`src/rtl/bram_fifo_reader_pkg.sv`:
```
// bram_fifo_reader_pkg
//   Shared constants and helpers for the BRAM FIFO read-side controller.
//   READ_LATENCY : RAM read latency in cycles (registered read port)
//   QUEUE_DEPTH  : entries in the output skid queue
//   QCNT_W       : width of the queue occupancy count (0..QUEUE_DEPTH)
//   ptr_t        : pointer type for the default ABITS=9 configuration
//   occupancy()  : modular pointer difference; callers keep the low ABITS+1 bits
package bram_fifo_reader_pkg;

    localparam int READ_LATENCY  = 2;
    localparam int QUEUE_DEPTH   = 4;
    localparam int QCNT_W        = $clog2(QUEUE_DEPTH + 1);
    localparam int DEFAULT_ABITS = 9;

    typedef logic [DEFAULT_ABITS:0] ptr_t;

    // Pointers wrap mod 2**(ABITS+1); the low ABITS+1 bits of a 32-bit
    // difference equal the modular difference, so one helper covers all widths.
    function automatic logic [31:0] occupancy(input logic [31:0] a, input logic [31:0] b);
        return a - b;
    endfunction

endpackage

```
`src/rtl/bram_fifo_reader_queue.sv`:
```
// bram_fifo_reader_queue
//   4-entry register FIFO that absorbs words returning from the RAM.
//   clock, reset   : rising-edge clock, asynchronous active-high reset
//   push/push_data : write one word at the clock edge
//   pop            : drop the head entry at the clock edge (caller ensures count != 0)
//   head           : current head word (zero after reset)
//   count          : number of valid entries, 0..QUEUE_DEPTH
module bram_fifo_reader_queue
    import bram_fifo_reader_pkg::*;
#(
    parameter int DBITS = 64
) (
    input  logic              clock,
    input  logic              reset,
    input  logic              push,
    input  logic [DBITS-1:0]  push_data,
    input  logic              pop,
    output logic [DBITS-1:0]  head,
    output logic [QCNT_W-1:0] count
);

    localparam int IW = $clog2(QUEUE_DEPTH);

    logic [QUEUE_DEPTH-1:0][DBITS-1:0] mem;
    logic [IW-1:0]                     wr_idx;
    logic [IW-1:0]                     rd_idx;

    assign head = mem[rd_idx];

    always_ff @(posedge clock or posedge reset) begin
        if (reset) begin
            mem    <= '0;
            wr_idx <= '0;
            rd_idx <= '0;
            count  <= '0;
        end else begin
            if (push) begin
                mem[wr_idx] <= push_data;
                wr_idx      <= wr_idx + 1'b1;
            end
            if (pop) begin
                rd_idx <= rd_idx + 1'b1;
            end
            case ({push, pop})
                2'b10:   count <= count + 1'b1;
                2'b01:   count <= count - 1'b1;
                default: count <= count;
            endcase
        end
    end

    // The issuer's credit rule keeps a push away from a full queue.
    a_no_overflow: assert property (@(posedge clock) disable iff (reset)
        !(push && count == QCNT_W'(QUEUE_DEPTH)));

endmodule

```
`src/rtl/bram_fifo_reader.sv`:
```
// bram_fifo_reader
//   Read-side controller for a FIFO on a dual-port BRAM with 2-cycle read
//   latency. Issues reads while the writer's pointer is ahead, tracks reads in
//   flight, and buffers returned words so the consumer sees a full-rate stream.
//   clock, reset : sole clock (rising edge), asynchronous active-high reset
//   w_ptr        : writer pointer (MSB = wrap bit), one past the last written word
//   r_addr       : RAM read address, driven every cycle
//   r_data       : RAM read data, valid two cycles after r_addr
//   o_data/o_valid/o_ready : output stream, transfer on o_valid && o_ready
//   r_ptr        : consumed pointer returned to the writer for full detection
//   o_level      : (only with BRAM_FIFO_READER_LEVEL_EN) registered w_ptr - r_ptr
module bram_fifo_reader
    import bram_fifo_reader_pkg::*;
#(
    parameter int ABITS = 9,
    parameter int DBITS = 64
) (
    input  logic             clock,
    input  logic             reset,
    input  logic [ABITS:0]   w_ptr,
    output logic [ABITS-1:0] r_addr,
    input  logic [DBITS-1:0] r_data,
    output logic [DBITS-1:0] o_data,
    output logic             o_valid,
    input  logic             o_ready,
    output logic [ABITS:0]   r_ptr
`ifdef BRAM_FIFO_READER_LEVEL_EN
    ,
    output logic [ABITS:0]   o_level
`endif
);

    logic [ABITS:0]            issue_ptr;
    logic [READ_LATENCY-1:0]   vld_pipe;
    logic [QCNT_W-1:0]         inflight;
    logic [QCNT_W-1:0]         q_count;
    logic                      empty;
    logic                      issue;
    logic                      push;
    logic                      pop;

    // Reads in flight; together with the queue count this is the credit in use.
    always_comb begin
        inflight = '0;
        for (int i = 0; i < READ_LATENCY; i++) begin
            inflight = inflight + QCNT_W'(vld_pipe[i]);
        end
    end

    // A same-cycle pop earns no credit: this keeps the path from o_ready off
    // the issue logic at the cost of nothing in steady state (3 of 4 credits).
    assign empty   = (w_ptr == issue_ptr);
    assign issue   = !empty &&
                     (({1'b0, q_count} + {1'b0, inflight}) < (QCNT_W + 1)'(QUEUE_DEPTH));
    assign push    = vld_pipe[READ_LATENCY-1];
    assign o_valid = (q_count != '0);
    assign pop     = o_valid && o_ready;
    assign r_addr  = issue_ptr[ABITS-1:0];

    always_ff @(posedge clock or posedge reset) begin
        if (reset) begin
            issue_ptr <= '0;
            r_ptr     <= '0;
            vld_pipe  <= '0;
        end else begin
            if (issue) begin
                issue_ptr <= issue_ptr + 1'b1;
            end
            if (pop) begin
                r_ptr <= r_ptr + 1'b1;
            end
            vld_pipe <= {vld_pipe[READ_LATENCY-2:0], issue};
        end
    end

    bram_fifo_reader_queue #(
        .DBITS (DBITS)
    ) u_queue (
        .clock     (clock),
        .reset     (reset),
        .push      (push),
        .push_data (r_data),
        .pop       (pop),
        .head      (o_data),
        .count     (q_count)
    );

`ifdef BRAM_FIFO_READER_LEVEL_EN
    logic [31:0] level_d;

    assign level_d = occupancy(32'(w_ptr), 32'(r_ptr));

    always_ff @(posedge clock or posedge reset) begin
        if (reset) begin
            o_level <= '0;
        end else begin
            o_level <= level_d[ABITS:0];
        end
    end
`endif

endmodule

```
`config.mk`:
```
export PLATFORM = ihp-sg13g2
export DESIGN_NAME = bram_fifo_reader
export DESIGN_NICKNAME = d
export VERILOG_FILES = /design/src/rtl/bram_fifo_reader_pkg.sv /design/src/rtl/bram_fifo_reader_queue.sv /design/src/rtl/bram_fifo_reader.sv
export SDC_FILE = /design/constraint.sdc
export NUM_CORES = 1
export LEC_CHECK = 0
export ABC_CLOCK_PERIOD_IN_PS = 11400
export BUFFER_PORTS_ARGS = -buffer_cell sg13g2_buf_4
export CORE_MARGIN = 20
export CORE_UTILIZATION = 30
export DETAILED_ROUTE_END_ITERATION = 10
export SKIP_LAST_GASP = 1
export SLEW_MARGIN = 5
export SYNTH_ARGS = -nofsm -noshare
export SYNTH_HDL_FRONTEND = slang
export SYNTH_SLANG_ARGS = --single-unit
```
`constraint.sdc`:
```
create_clock -name clock -period 11.4 [get_ports clock]
set_input_delay 0.57 -clock clock [delete_from_list [all_inputs] [get_ports clock]]
set_output_delay 0.57 -clock clock [all_outputs]
set_load 0.005 [all_outputs]
```
# Word-level counts from Yosys, hierarchy flattened
# Index checks and enable logic that the tools add are counted.
# Widths: inputs -> output; s select.
# totals
regBits	285
input_bits	77
out_inout_bits	84
elab_cells	37
# classes
addsub	8
order_cmp	4
n_eq_ne	3
n_mux	6
reduce_logical	6
# ops
operator	n
$bwmux 256	1
$bmux 64 s2	1
$demux 64 s2	1
$mux 64	2
$add 10x1->10 const B	2
$eq 10x10->1	1
$lt 2x3->1 const B	2
$pmux 3 s2	1
$add 2x1->2 const B	2
$add 3x2->4	1
$lt 4x3->1 const B	1
$add 3x1->3 const B	1
$logic_and 1x1->1	3
$reduce_bool 3->1	1
$sub 3x1->3 const B	1
$add 1x1->2	1
$eq 2x1->1 const B	1
$eq 2x2->1 const B	1
$ge 2x1->1 const B	1
$reduce_bool 2->1	1
$logic_not 1->1	1

# Logic depth before layout (Yosys ltp)
# Gate-level depths: netlist of run 1.
# depth
depth_word	5
mapped_depth	8
depth_no_buf	5

# Cells and area by module
# A second synthesis of run 1 with hierarchy kept.
# unflattened
cells_unflattened	748
hier_area_um2	23636.2
# by_module_without_submodules
mod	instances	cells_per_inst	area_per_inst_um2	seq_area_each_um2
bram_fifo_reader_queue	1	650	21680.2	12884.1
bram_fifo_reader	1	98	1955.9	1077.8

# Worst setup path before layout of run 1
# OpenSTA, ideal clock, no wires.
# synth_path
kind	reg-to-output
startpoint	register u_queue.rd_idx[1]
endpoint	output port o_data[0]
arrival_ns	0.900
t_required_ns	10.830
path_slack_ns	9.930
path_stages_with_launch	5
n_path_buf	3
cell_sequence	dfrbpq_1 buf_1 buf_2 buf_2 mux4_1
# synth_via
elab_chain_len	2
# synth_rtl
item	line_no	text
start: declaration	bram_fifo_reader_queue.sv:26	logic [IW-1:0] rd_idx;
start signal: assignment	bram_fifo_reader_queue.sv:42	rd_idx <= rd_idx + 1'b1;
$bmux 64 s2	bram_fifo_reader_queue.sv:28	assign head = mem[rd_idx];
$mux 64 (implied by the code)	bram_fifo_reader_queue.sv:28	
end: declaration	bram_fifo_reader.sv:23	output logic [DBITS-1:0] o_data,
# Every way passes these cells. The select of a mux whose other input is x is not followed.

# Worst setup path in the final report of run 1
# layout_path
startpoint	register u_queue.rd_idx[1]
endpoint	output port o_data[38]
# The elaborated chain is that of the path after synthesis.

==> flow_summary.yaml, run 1 <==
drt:
  drtAntennaViolNets: 0
  via_count: 6927
  routed_wl_mm: 40.8
  wl_metal2_mm: 21.2
  wl_metal4_microns: 360
  drcViolationCount: 0
  drt_iter0_markers: 218
  wl_metal3_mm: 19.2
  viasPerCell: 6.78
  avgRoutedWirePerCell_microns: 39.9
  dr.pass1.iters: 4
yosys:
  yosysTopAreaCell: "dfrbpq_1"
  synth_comb_area_leader: "multiplexers"
  syn-num-nets: 839
  ys_seq_elements: 285
  synth_warnings: 1
  ys_seq_area_share_pct: 61.7
  ys.flop_type: "dfrbpq_1"
  ys_types: 25
  syn_area_sq_mm: 0.0226
  synth_top_area_share_pct: 61.7
  synth_most_common_cell: "dfrbpq_1"
  synthCells: 762
  synth_compound_area_share_pct: 0.168
  synthSimpleGateAreaFrac_pct: 1.90
  synthMuxAreaShare_pct: 31.4
  syn_area_per_cell_sq_um: 29.7
  synth_area_leaders: "dfrbpq_1 62%, mux2_1 21%, mux4_1 11%, xnor2_1 1.6%, buf_1 1.2%"
  synth_common_cells: "285 x dfrbpq_1, 257 x mux2_1, 64 x mux4_1"
  synth-xor-area-share_pct: 2.37
cts:
  cts_buffers: 45
  cts_setup_buffers: 0
  cts_sinks: 285
  clock_latency_ps: 320
  cts_resized: 0
  htreeDepth: 3
  cts_tree: "built"
  path_clk_slew_ps: 30
  clock_path_buffers: 3
  clockRootBuffer: "buf_8"
  hold_buffers: 0
finish:
  area_growth_syn_to_layout_pct: 20.5
  final_util_pct: 37.1
  drive_above_1_share_pct: 20.7
  nNetsFinal: 1095
  multi_input_area_sq_mm: 0.00811
  stdcell_count: 1021
  nFillCells: 4323
  final_area_sq_mm: 0.0273
  diodes: 0
  seq_area_sq_mm: 0.0140
die:
  rows: 71
  ios: 161
  taps: 0
  chipWidth_microns: 315
  die_h_microns: 315
  start_util_pct: 30.8
  core-area_sq_mm: 0.0736
  die_area_sq_mm: 0.0990
grt:
  grtUsageTotal_pct: 5.43
  grt_overflow: 0
  grt_first_pass_wirelength_mm: 62.2
  antenna_found_initial: 0
  grt_pass1_vias: 8145
  grt_max_degree: 9
worst_hold_path:
  hold_depth: 0
  worstHoldStart: "vld_pipe[0]"
  hold_end: "vld_pipe[1]"
  holdCritPathClass: "reg2reg"
timing:
  worst_clock_skew_ps: 6.41
  fin_crit_ps: 2940
  tightest_slew_ps: 641
  drv_fanout: 0
  hold_viol_final: 0
  setup_viol: 0
  grt_setup_unrepaired: "false"
  period_share_pct: 25.8
  drv_slew: 0
  fmax_ghz: 0.340
  fin_hold_ws_ps: 222
  final.setup.tns_ps: 0
  max_slew_margin_pct: 74.4
run:
  drv_cap: 0
power_and_ir_drop:
  powerDensity_mw_per_mm2: 166
  p_seq_share_pct: 49.6
  leakage_nw: 3130
  intPower_mw: 3.56
  power_switching_uw: 959
  p_sw_share_pct: 21.2
  clkPwrFrac_pct: 19.3
  combPwrFrac_pct: 31.1
  worst_ir_drop_vdd_v: 0.00238
placement:
  placed_cells: 971
  port_buffers: 160
  hpwl_mm: 31.1
  globalplace.congestion: 0.515
  placed_cell_area_sq_mm: 0.0252
setup_path:
  cp_slowest_cell: "dfrbpq_1"
  slowest_delay_ps: 380
  critical_path_arrival_ps: 2370
  reg2reg_from: "vld_pipe[1]"
  worst-path-max-fanout: 8
  worstReg2RegEnd: "u_queue.mem[28]"
  ff2ff_path_depth: 7
  critPathKind: "reg2out"
  cp_top_family: "buffers and inverters"
  cp-start-kind: "flop"
  crit_chain: "buf_1 > buf_1 > buf_1 > buf_1 > mux4_1 > buf_4"
  cp_common_cell: "buf_1"
  end_kind: "output pin"
  cp.required_ps: 10830
  regToRegSetupSlack_ps: 9140
  crit_buf_inv: 5
run_status:
  outcome: "finished clean"
## worst max-delay path by stage
stage	from	endpoint	slack, ps	cells after the start
after floorplan	reset	issue_ptr[0]	5810	1
after global placement	u_queue.rd_idx[1]	o_data[38]	8710	6
after detailed placement	u_queue.rd_idx[1]	o_data[38]	8700	6
after CTS	u_queue.rd_idx[1]	o_data[38]	8320	6
after global routing	u_queue.rd_idx[1]	o_data[38]	8210	6
final	u_queue.rd_idx[1]	o_data[38]	8460	6
## cell usage in the layout, fill, tap and decap left out, types with 2 or more instances in the layout
cell type,count
xor2_1,12
mux2_1,257
buf_4,160
nor2_1,5
xnor2_1,25
dfrbpq_1,285
inv_1,8
nand3_1,4
mux4_1,64
nand2_1,13
a21oi_1,2
nor3_1,6
buf_1,109
nor4_1,6
and2_1,2
nand4_1,6
buf_8,10
buf_16,40
## logic make-up (layout without fill, tap and decap cells)
kind of cell           Yosys count  count (layout)
AO/OA/AOI/OAI                    4               4
XOR/XNOR                        37              37
buffers and inverters           68             327
flip-flops                     285             285
multiplexers                   321             321
AND/OR/NAND/NOR                 47              47
## power by group through the flow
stage,registers [mW],clock network (mW),logic [mW]
after detailed placement,2.26,0,1.44
after floorplan,2.20,0,0.947
after global routing,2.29,0.912,1.52
after global placement,2.25,0,1.43
after CTS,2.25,0.877,1.45
final,2.24,0.871,1.41
## registers in the layout (all words and copies together), names as in the netlist
| name | cells |
|---|---|
| u_queue.mem | 256 |
| issue_ptr | 10 |
| r_ptr | 10 |
| u_queue.count | 3 |
| u_queue.rd_idx | 2 |
| u_queue.wr_idx | 2 |
| vld_pipe | 2 |
## layout make-up
type	count	share of cell area, %
Inverter	8	0.160
Sequential cell	285	51.2
Multi-Input combinational cell	409	29.7
Clock buffer	50	7.52
Timing Repair Buffer	269	11.4
## metrics by stage
step                      power [mW]  setup WS (ps)
final                           4.52           8460
after CTS                       4.57           8320
after floorplan                 3.15           5810
after global placement          3.68           8710
after detailed placement        3.69           8700
after global routing            4.72           8210
## routing by layer
metal | global-route usage, % | vias to the layer above | part of all wire (%)
Metal4 | 0 | 0 | 0.88
Metal5 | 0 | - | 0
Metal3 | 9.21 | 19 | 47
Metal1 | - | 3615 | -
Metal2 | 12.8 | 3293 | 52
Power figures use the tool's default switching activity.
==> run 2: changes to the inputs <==
Settings changed: ABC_CLOCK_PERIOD_IN_PS 11400 to 3000.
Clock period 11.4 ns to 3 ns, I/O delays scaled along.
==> run 2 against run 1 <==
  * Clock skew barely moved
  * Largest power group unchanged
  * Cell count grew 6.3%
  * Via count increased by 3.5%
  * Register-to-register slack got worse by 7800 ps
  * Global-route usage is 0.21 points higher
  * Combinational power increased to 3.9 times the previous value
  * Final area up 3.6%
  * Total power rose to 3.8 times the previous value
  * Critical endpoint is now o_data[34]
==> flow_summary.yaml, run 2 (same netlist as run 1, synthesis figures left out) <==
timing:
  worst_clock_skew_ps: 6.26
  grt_setup_unrepaired: "false"
  drv_fanout: 0
  fin_crit_ps: 1900
  period_share_pct: 63.2
  max_slew_margin_pct: 73.9
  setup_viol: 0
  drv_slew: 0
  hold_viol_final: 0
  tightest_slew_ps: 653
  final.setup.tns_ps: 0
  fmax_ghz: 0.527
  worst_slack_ps: 1100
die:
  chipWidth_microns: 315
  die_area_sq_mm: 0.0990
  start_util_pct: 30.8
  core-area_sq_mm: 0.0736
  die_h_microns: 315
  ios: 161
  rows: 71
  taps: 0
grt:
  grt_max_degree: 9
  grt_busiest_layer: "Metal2"
  use_metal4_pct: 0
  use_metal2_pct: 13.2
  grt_first_pass_wirelength_mm: 64.5
  grt_overflow: 0
  antenna_found_initial: 0
  grtUsageTotal_pct: 5.64
  gr-usage-metal3_pct: 9.70
  grt_pass1_vias: 8360
finish:
  drive_above_1_share_pct: 20.9
  area_growth_syn_to_layout_pct: 24.8
  multi_input_area_sq_mm: 0.00811
  nNetsFinal: 1159
  final_util_pct: 38.4
  largest_register_ffs: 256
  seq_area_sq_mm: 0.0140
  final_common_cell: "dfrbpq_1"
  largest-register: "u_queue.mem"
  diodes: 0
  layout_common_cells: "285 x dfrbpq_1, 257 x mux2_1, 161 x buf_4"
  nFillCells: 4222
  final_area_sq_mm: 0.0283
  largestRegisters: "u_queue.mem: 256 flops, issue_ptr: 10 flops, r_ptr: 10 flops"
placement:
  globalplace.congestion: 0.517
  port_buffers: 160
  hpwl_mm: 31.5
  place_ws_ps: 1250
  placed_cell_area_sq_mm: 0.0253
setup_path:
  regToRegSetupSlack_ps: 1330
  worstReg2RegEnd: "u_queue.mem[9]"
  critPathKind: "reg2out"
  ff2ff_path_depth: 6
  reg2reg_from: "vld_pipe[1]"
  cp-start-kind: "flop"
  cp.required_ps: 2850
  critical_path_arrival_ps: 1750
  worst-path-max-fanout: 8
  end_kind: "output pin"
power_and_ir_drop:
  total_power_mw: 17.3
  powerDensity_mw_per_mm2: 612
  worst_ir_drop_vdd_v: 0.00630
  leakage_nw: 3100
drt:
  drtAntennaViolNets: 0
  drt_iter0_markers: 192
  avgRoutedWirePerCell_microns: 39.0
  routed_wl_mm: 42.3
  viasPerCell: 6.61
  drcViolationCount: 0
  via_count: 7167
  dr.pass1.iters: 4
worst_hold_path:
  hold_depth: 2
  worstHoldStart: "r_data[26]"
  holdCritPathClass: "in2reg"
  hold_end: "u_queue.mem[218]"
cts:
  htreeDepth: 3
  clock_path_buffers: 3
  path_clk_slew_ps: 30
  cts_buffers: 45
  cts_resized: 0
  cts_sinks: 285
  clockRootBuffer: "buf_8"
  clock_latency_ps: 320
  cts_tree: "built"
run_status:
  outcome: "finished clean"
run:
  drv_cap: 0
## run 2: worst max path at each step
stage	slack, ps	end	cells after the start	from
global placement	1240	u_queue.mem[170]	5	vld_pipe[1]
detailed placement	1250	u_queue.mem[180]	5	vld_pipe[1]
global route	930	o_data[33]	4	u_queue.rd_idx[1]
floorplan	210	issue_ptr[0]	1	reset
finish	1100	o_data[34]	4	u_queue.rd_idx[1]
CTS	1000	o_data[33]	4	u_queue.rd_idx[1]
## run 2: worst max-delay path, stage by stage, from the launching register on
cell      delay [ps]
dfrbpq_1         320
buf_2            260
buf_1            400
mux4_1           350
buf_4             90
## run 2: layout make-up
class                   instances  area share (%)
multi-input cells             409            28.7
clock buffers                  50            7.26
flip-flops and latches        285            49.4
inverters                       8           0.161
repair buffers                333            14.5
## run 2: metal layers
metal	vias up	wire length [microns]
Metal5	-	0
Metal4	0	259
Metal3	36	19900
Metal2	3378	22200
Metal1	3753	-
## run 2: report_power, final
part           internal [mW]  total [mW]  switching [mW]
Clock                   2.17        3.30            1.13
Sequential              7.80        8.51           0.718
Combinational           3.61        5.48            1.87
Total                   13.6        17.3            3.71
## run 2: per-stage QoR
| stage | hold slack [ps] | cells |
|---|---|---|
| 2_1_floorplan | 204 | 762 |
| 3_3_place_gp | 213 | 982 |
| 3_5_place_dp | 219 | 982 |
| 4_1_cts | 0.0759 | 1060 |
| 5_1_grt | 0.182 | 1085 |
| 6_report | 38.7 | 1085 |
## run 2: repair_timing
item / in CTS / in global routing
setup buffers: 0 / 0
hold endpoints to repair: 56 / 60
hold buffers: 28 / 25
==> run 3: changes to the inputs <==
Settings changed: ABC_CLOCK_PERIOD_IN_PS 3000 to 1550.
Clock period 3 ns to 1.55 ns, I/O delays scaled along.
==> run 3 against run 2 <==
  * Critical path depth unchanged
  * Combinational power up 97%
  * Core utilization up 0.62 points
  * Worst hold slack better by 160 ps
  * Via count up 0.52%
  * Routed wire length down 0.39%
  * Global-route usage about the same
==> flow_summary.yaml, run 3 (same netlist as run 1, synthesis figures left out) <==
run_status:
  outcome: "finished clean"
cts:
  clockRootBuffer: "buf_8"
  cts_tree: "built"
  clock_path_buffers: 3
  htreeDepth: 3
  cts_sinks: 285
  path_clk_slew_ps: 30
  cts_buffers: 45
  clock_latency_ps: 320
power_and_ir_drop:
  total_power_mw: 33.6
  leakage_nw: 3070
  combPwrFrac_pct: 32.0
  powerDensity_mw_per_mm2: 1170
  clkPwrFrac_pct: 19.0
  intPower_mw: 26.4
  p_seq_share_pct: 48.9
  power_switching_mw: 7.18
  p_sw_share_pct: 21.4
  worst_ir_drop_vdd_v: 0.0113
placement:
  port_buffers: 160
  hpwl_mm: 31.6
  placed_cells: 1000
  globalplace.congestion: 0.526
timing:
  setup_viol: 0
  hold_viol_final: 0
  grt_setup_unrepaired: "false"
  worst_clock_skew_ps: 5.94
  drv_fanout: 0
  fmax_ghz: 0.717
  period_share_pct: 89.9
  tightest_slew_ps: 301
  final.setup.tns_ps: 0
  fin_crit_ps: 1390
  drv_slew: 0
  max_slew_margin_pct: 88.0
drt:
  drt_iter0_markers: 227
  routed_wl_mm: 42.1
  via_count: 7204
  dr.pass1.iters: 4
  avgRoutedWirePerCell_microns: 37.8
  viasPerCell: 6.46
  drcViolationCount: 0
  drtAntennaViolNets: 0
setup_path:
  cp.required_ps: 1470
  cp-start-kind: "flop"
  critPathKind: "reg2out"
  reg2reg_from: "vld_pipe[1]"
  critical_path_arrival_ps: 1320
  worstReg2RegEnd: "u_queue.mem[39]"
  ff2ff_path_depth: 5
  end_kind: "output pin"
  worst-path-max-fanout: 8
  regToRegSetupSlack_ps: 240
finish:
  nFillCells: 4240
  layout_common_cells: "285 x dfrbpq_1, 257 x mux2_1, 169 x buf_4"
  area_growth_syn_to_layout_pct: 26.9
  drive_above_1_share_pct: 22.1
  nNetsFinal: 1189
  diodes: 0
  largestRegisters: "u_queue.mem: 256 flops, issue_ptr: 10 flops, r_ptr: 10 flops"
  largest-register: "u_queue.mem"
  final_util_pct: 39.0
  seq_area_sq_mm: 0.0140
  final_common_cell: "dfrbpq_1"
  largest_register_ffs: 256
  multi_input_area_sq_mm: 0.00811
  stdcell_count: 1115
die:
  core-area_sq_mm: 0.0736
  chipWidth_microns: 315
  taps: 0
  ios: 161
  die_h_microns: 315
  die_area_sq_mm: 0.0990
  start_util_pct: 30.8
  rows: 71
grt:
  grt_overflow: 0
  grt_pass1_vias: 8424
  grt_max_degree: 9
  grt_first_pass_wirelength_mm: 63.6
  grtUsageTotal_pct: 5.59
  antenna_found_initial: 0
run:
  drv_cap: 0
worst_hold_path:
  holdCritPathClass: "in2async"
run 3: how the worst max path moves through the flow:
stage                            from         endpoint  slack [ps]  cells after the start
floorplan                       reset     issue_ptr[0]          20                      1
global placement          vld_pipe[1]  u_queue.mem[51]         230                      5
detailed placement        vld_pipe[1]  u_queue.mem[39]         210                      5
CTS                 u_queue.rd_idx[1]       o_data[13]          40                      4
global route        u_queue.rd_idx[0]       o_data[29]          10                      4
finish              u_queue.rd_idx[0]       o_data[22]         160                      4
run 3: timing repair:
action	4_1_cts	5_1_grt
resized for setup	0	4
hold buffers	65	0
setup buffers	0	0
endpoints found under the hold margin	259	0
endpoints found under the setup margin	0	9
run 3: layout make-up:
class / instances / area share [%]
Multi-Input combinational cell: 409 / 28.2
Clock buffer: 50 / 7.14
Sequential cell: 285 / 48.6
Inverter: 8 / 0.171
Timing Repair Buffer: 363 / 15.8
run 3: critical path: stages, from the launching register on:
cell and delay (ps):
dfrbpq_1 280, buf_4 200, buf_1 220, mux4_1 200
buf_4 90
run 3: power groups by stage:
stage	logic [mW]	registers (mW)	clock network, mW
finish	10.8	16.4	6.40
global route	11.7	16.7	6.75
floorplan	6.97	16.0	0
CTS	11.0	16.5	6.48
global placement	10.8	16.5	0
detailed placement	10.9	16.6	0
run 3: routing by layer:
metal | global-route usage, % | up-vias | wire length, microns
Metal5 | 0 | - | 0
Metal4 | 0 | 0 | 172
Metal3 | 9.38 | 21 | 19700
Metal2 | 13.4 | 3380 | 22300
Metal1 | - | 3803 | -
run 3: per-stage QoR:
step                area, sq um  hold slack, ps  setup slack [ps]
floorplan                 22600             204              18.8
global placement          25600             225               235
detailed placement        25600             220               209
CTS                       28700             178              36.9
global route              28700             175              13.6
finish                    28700             195               156
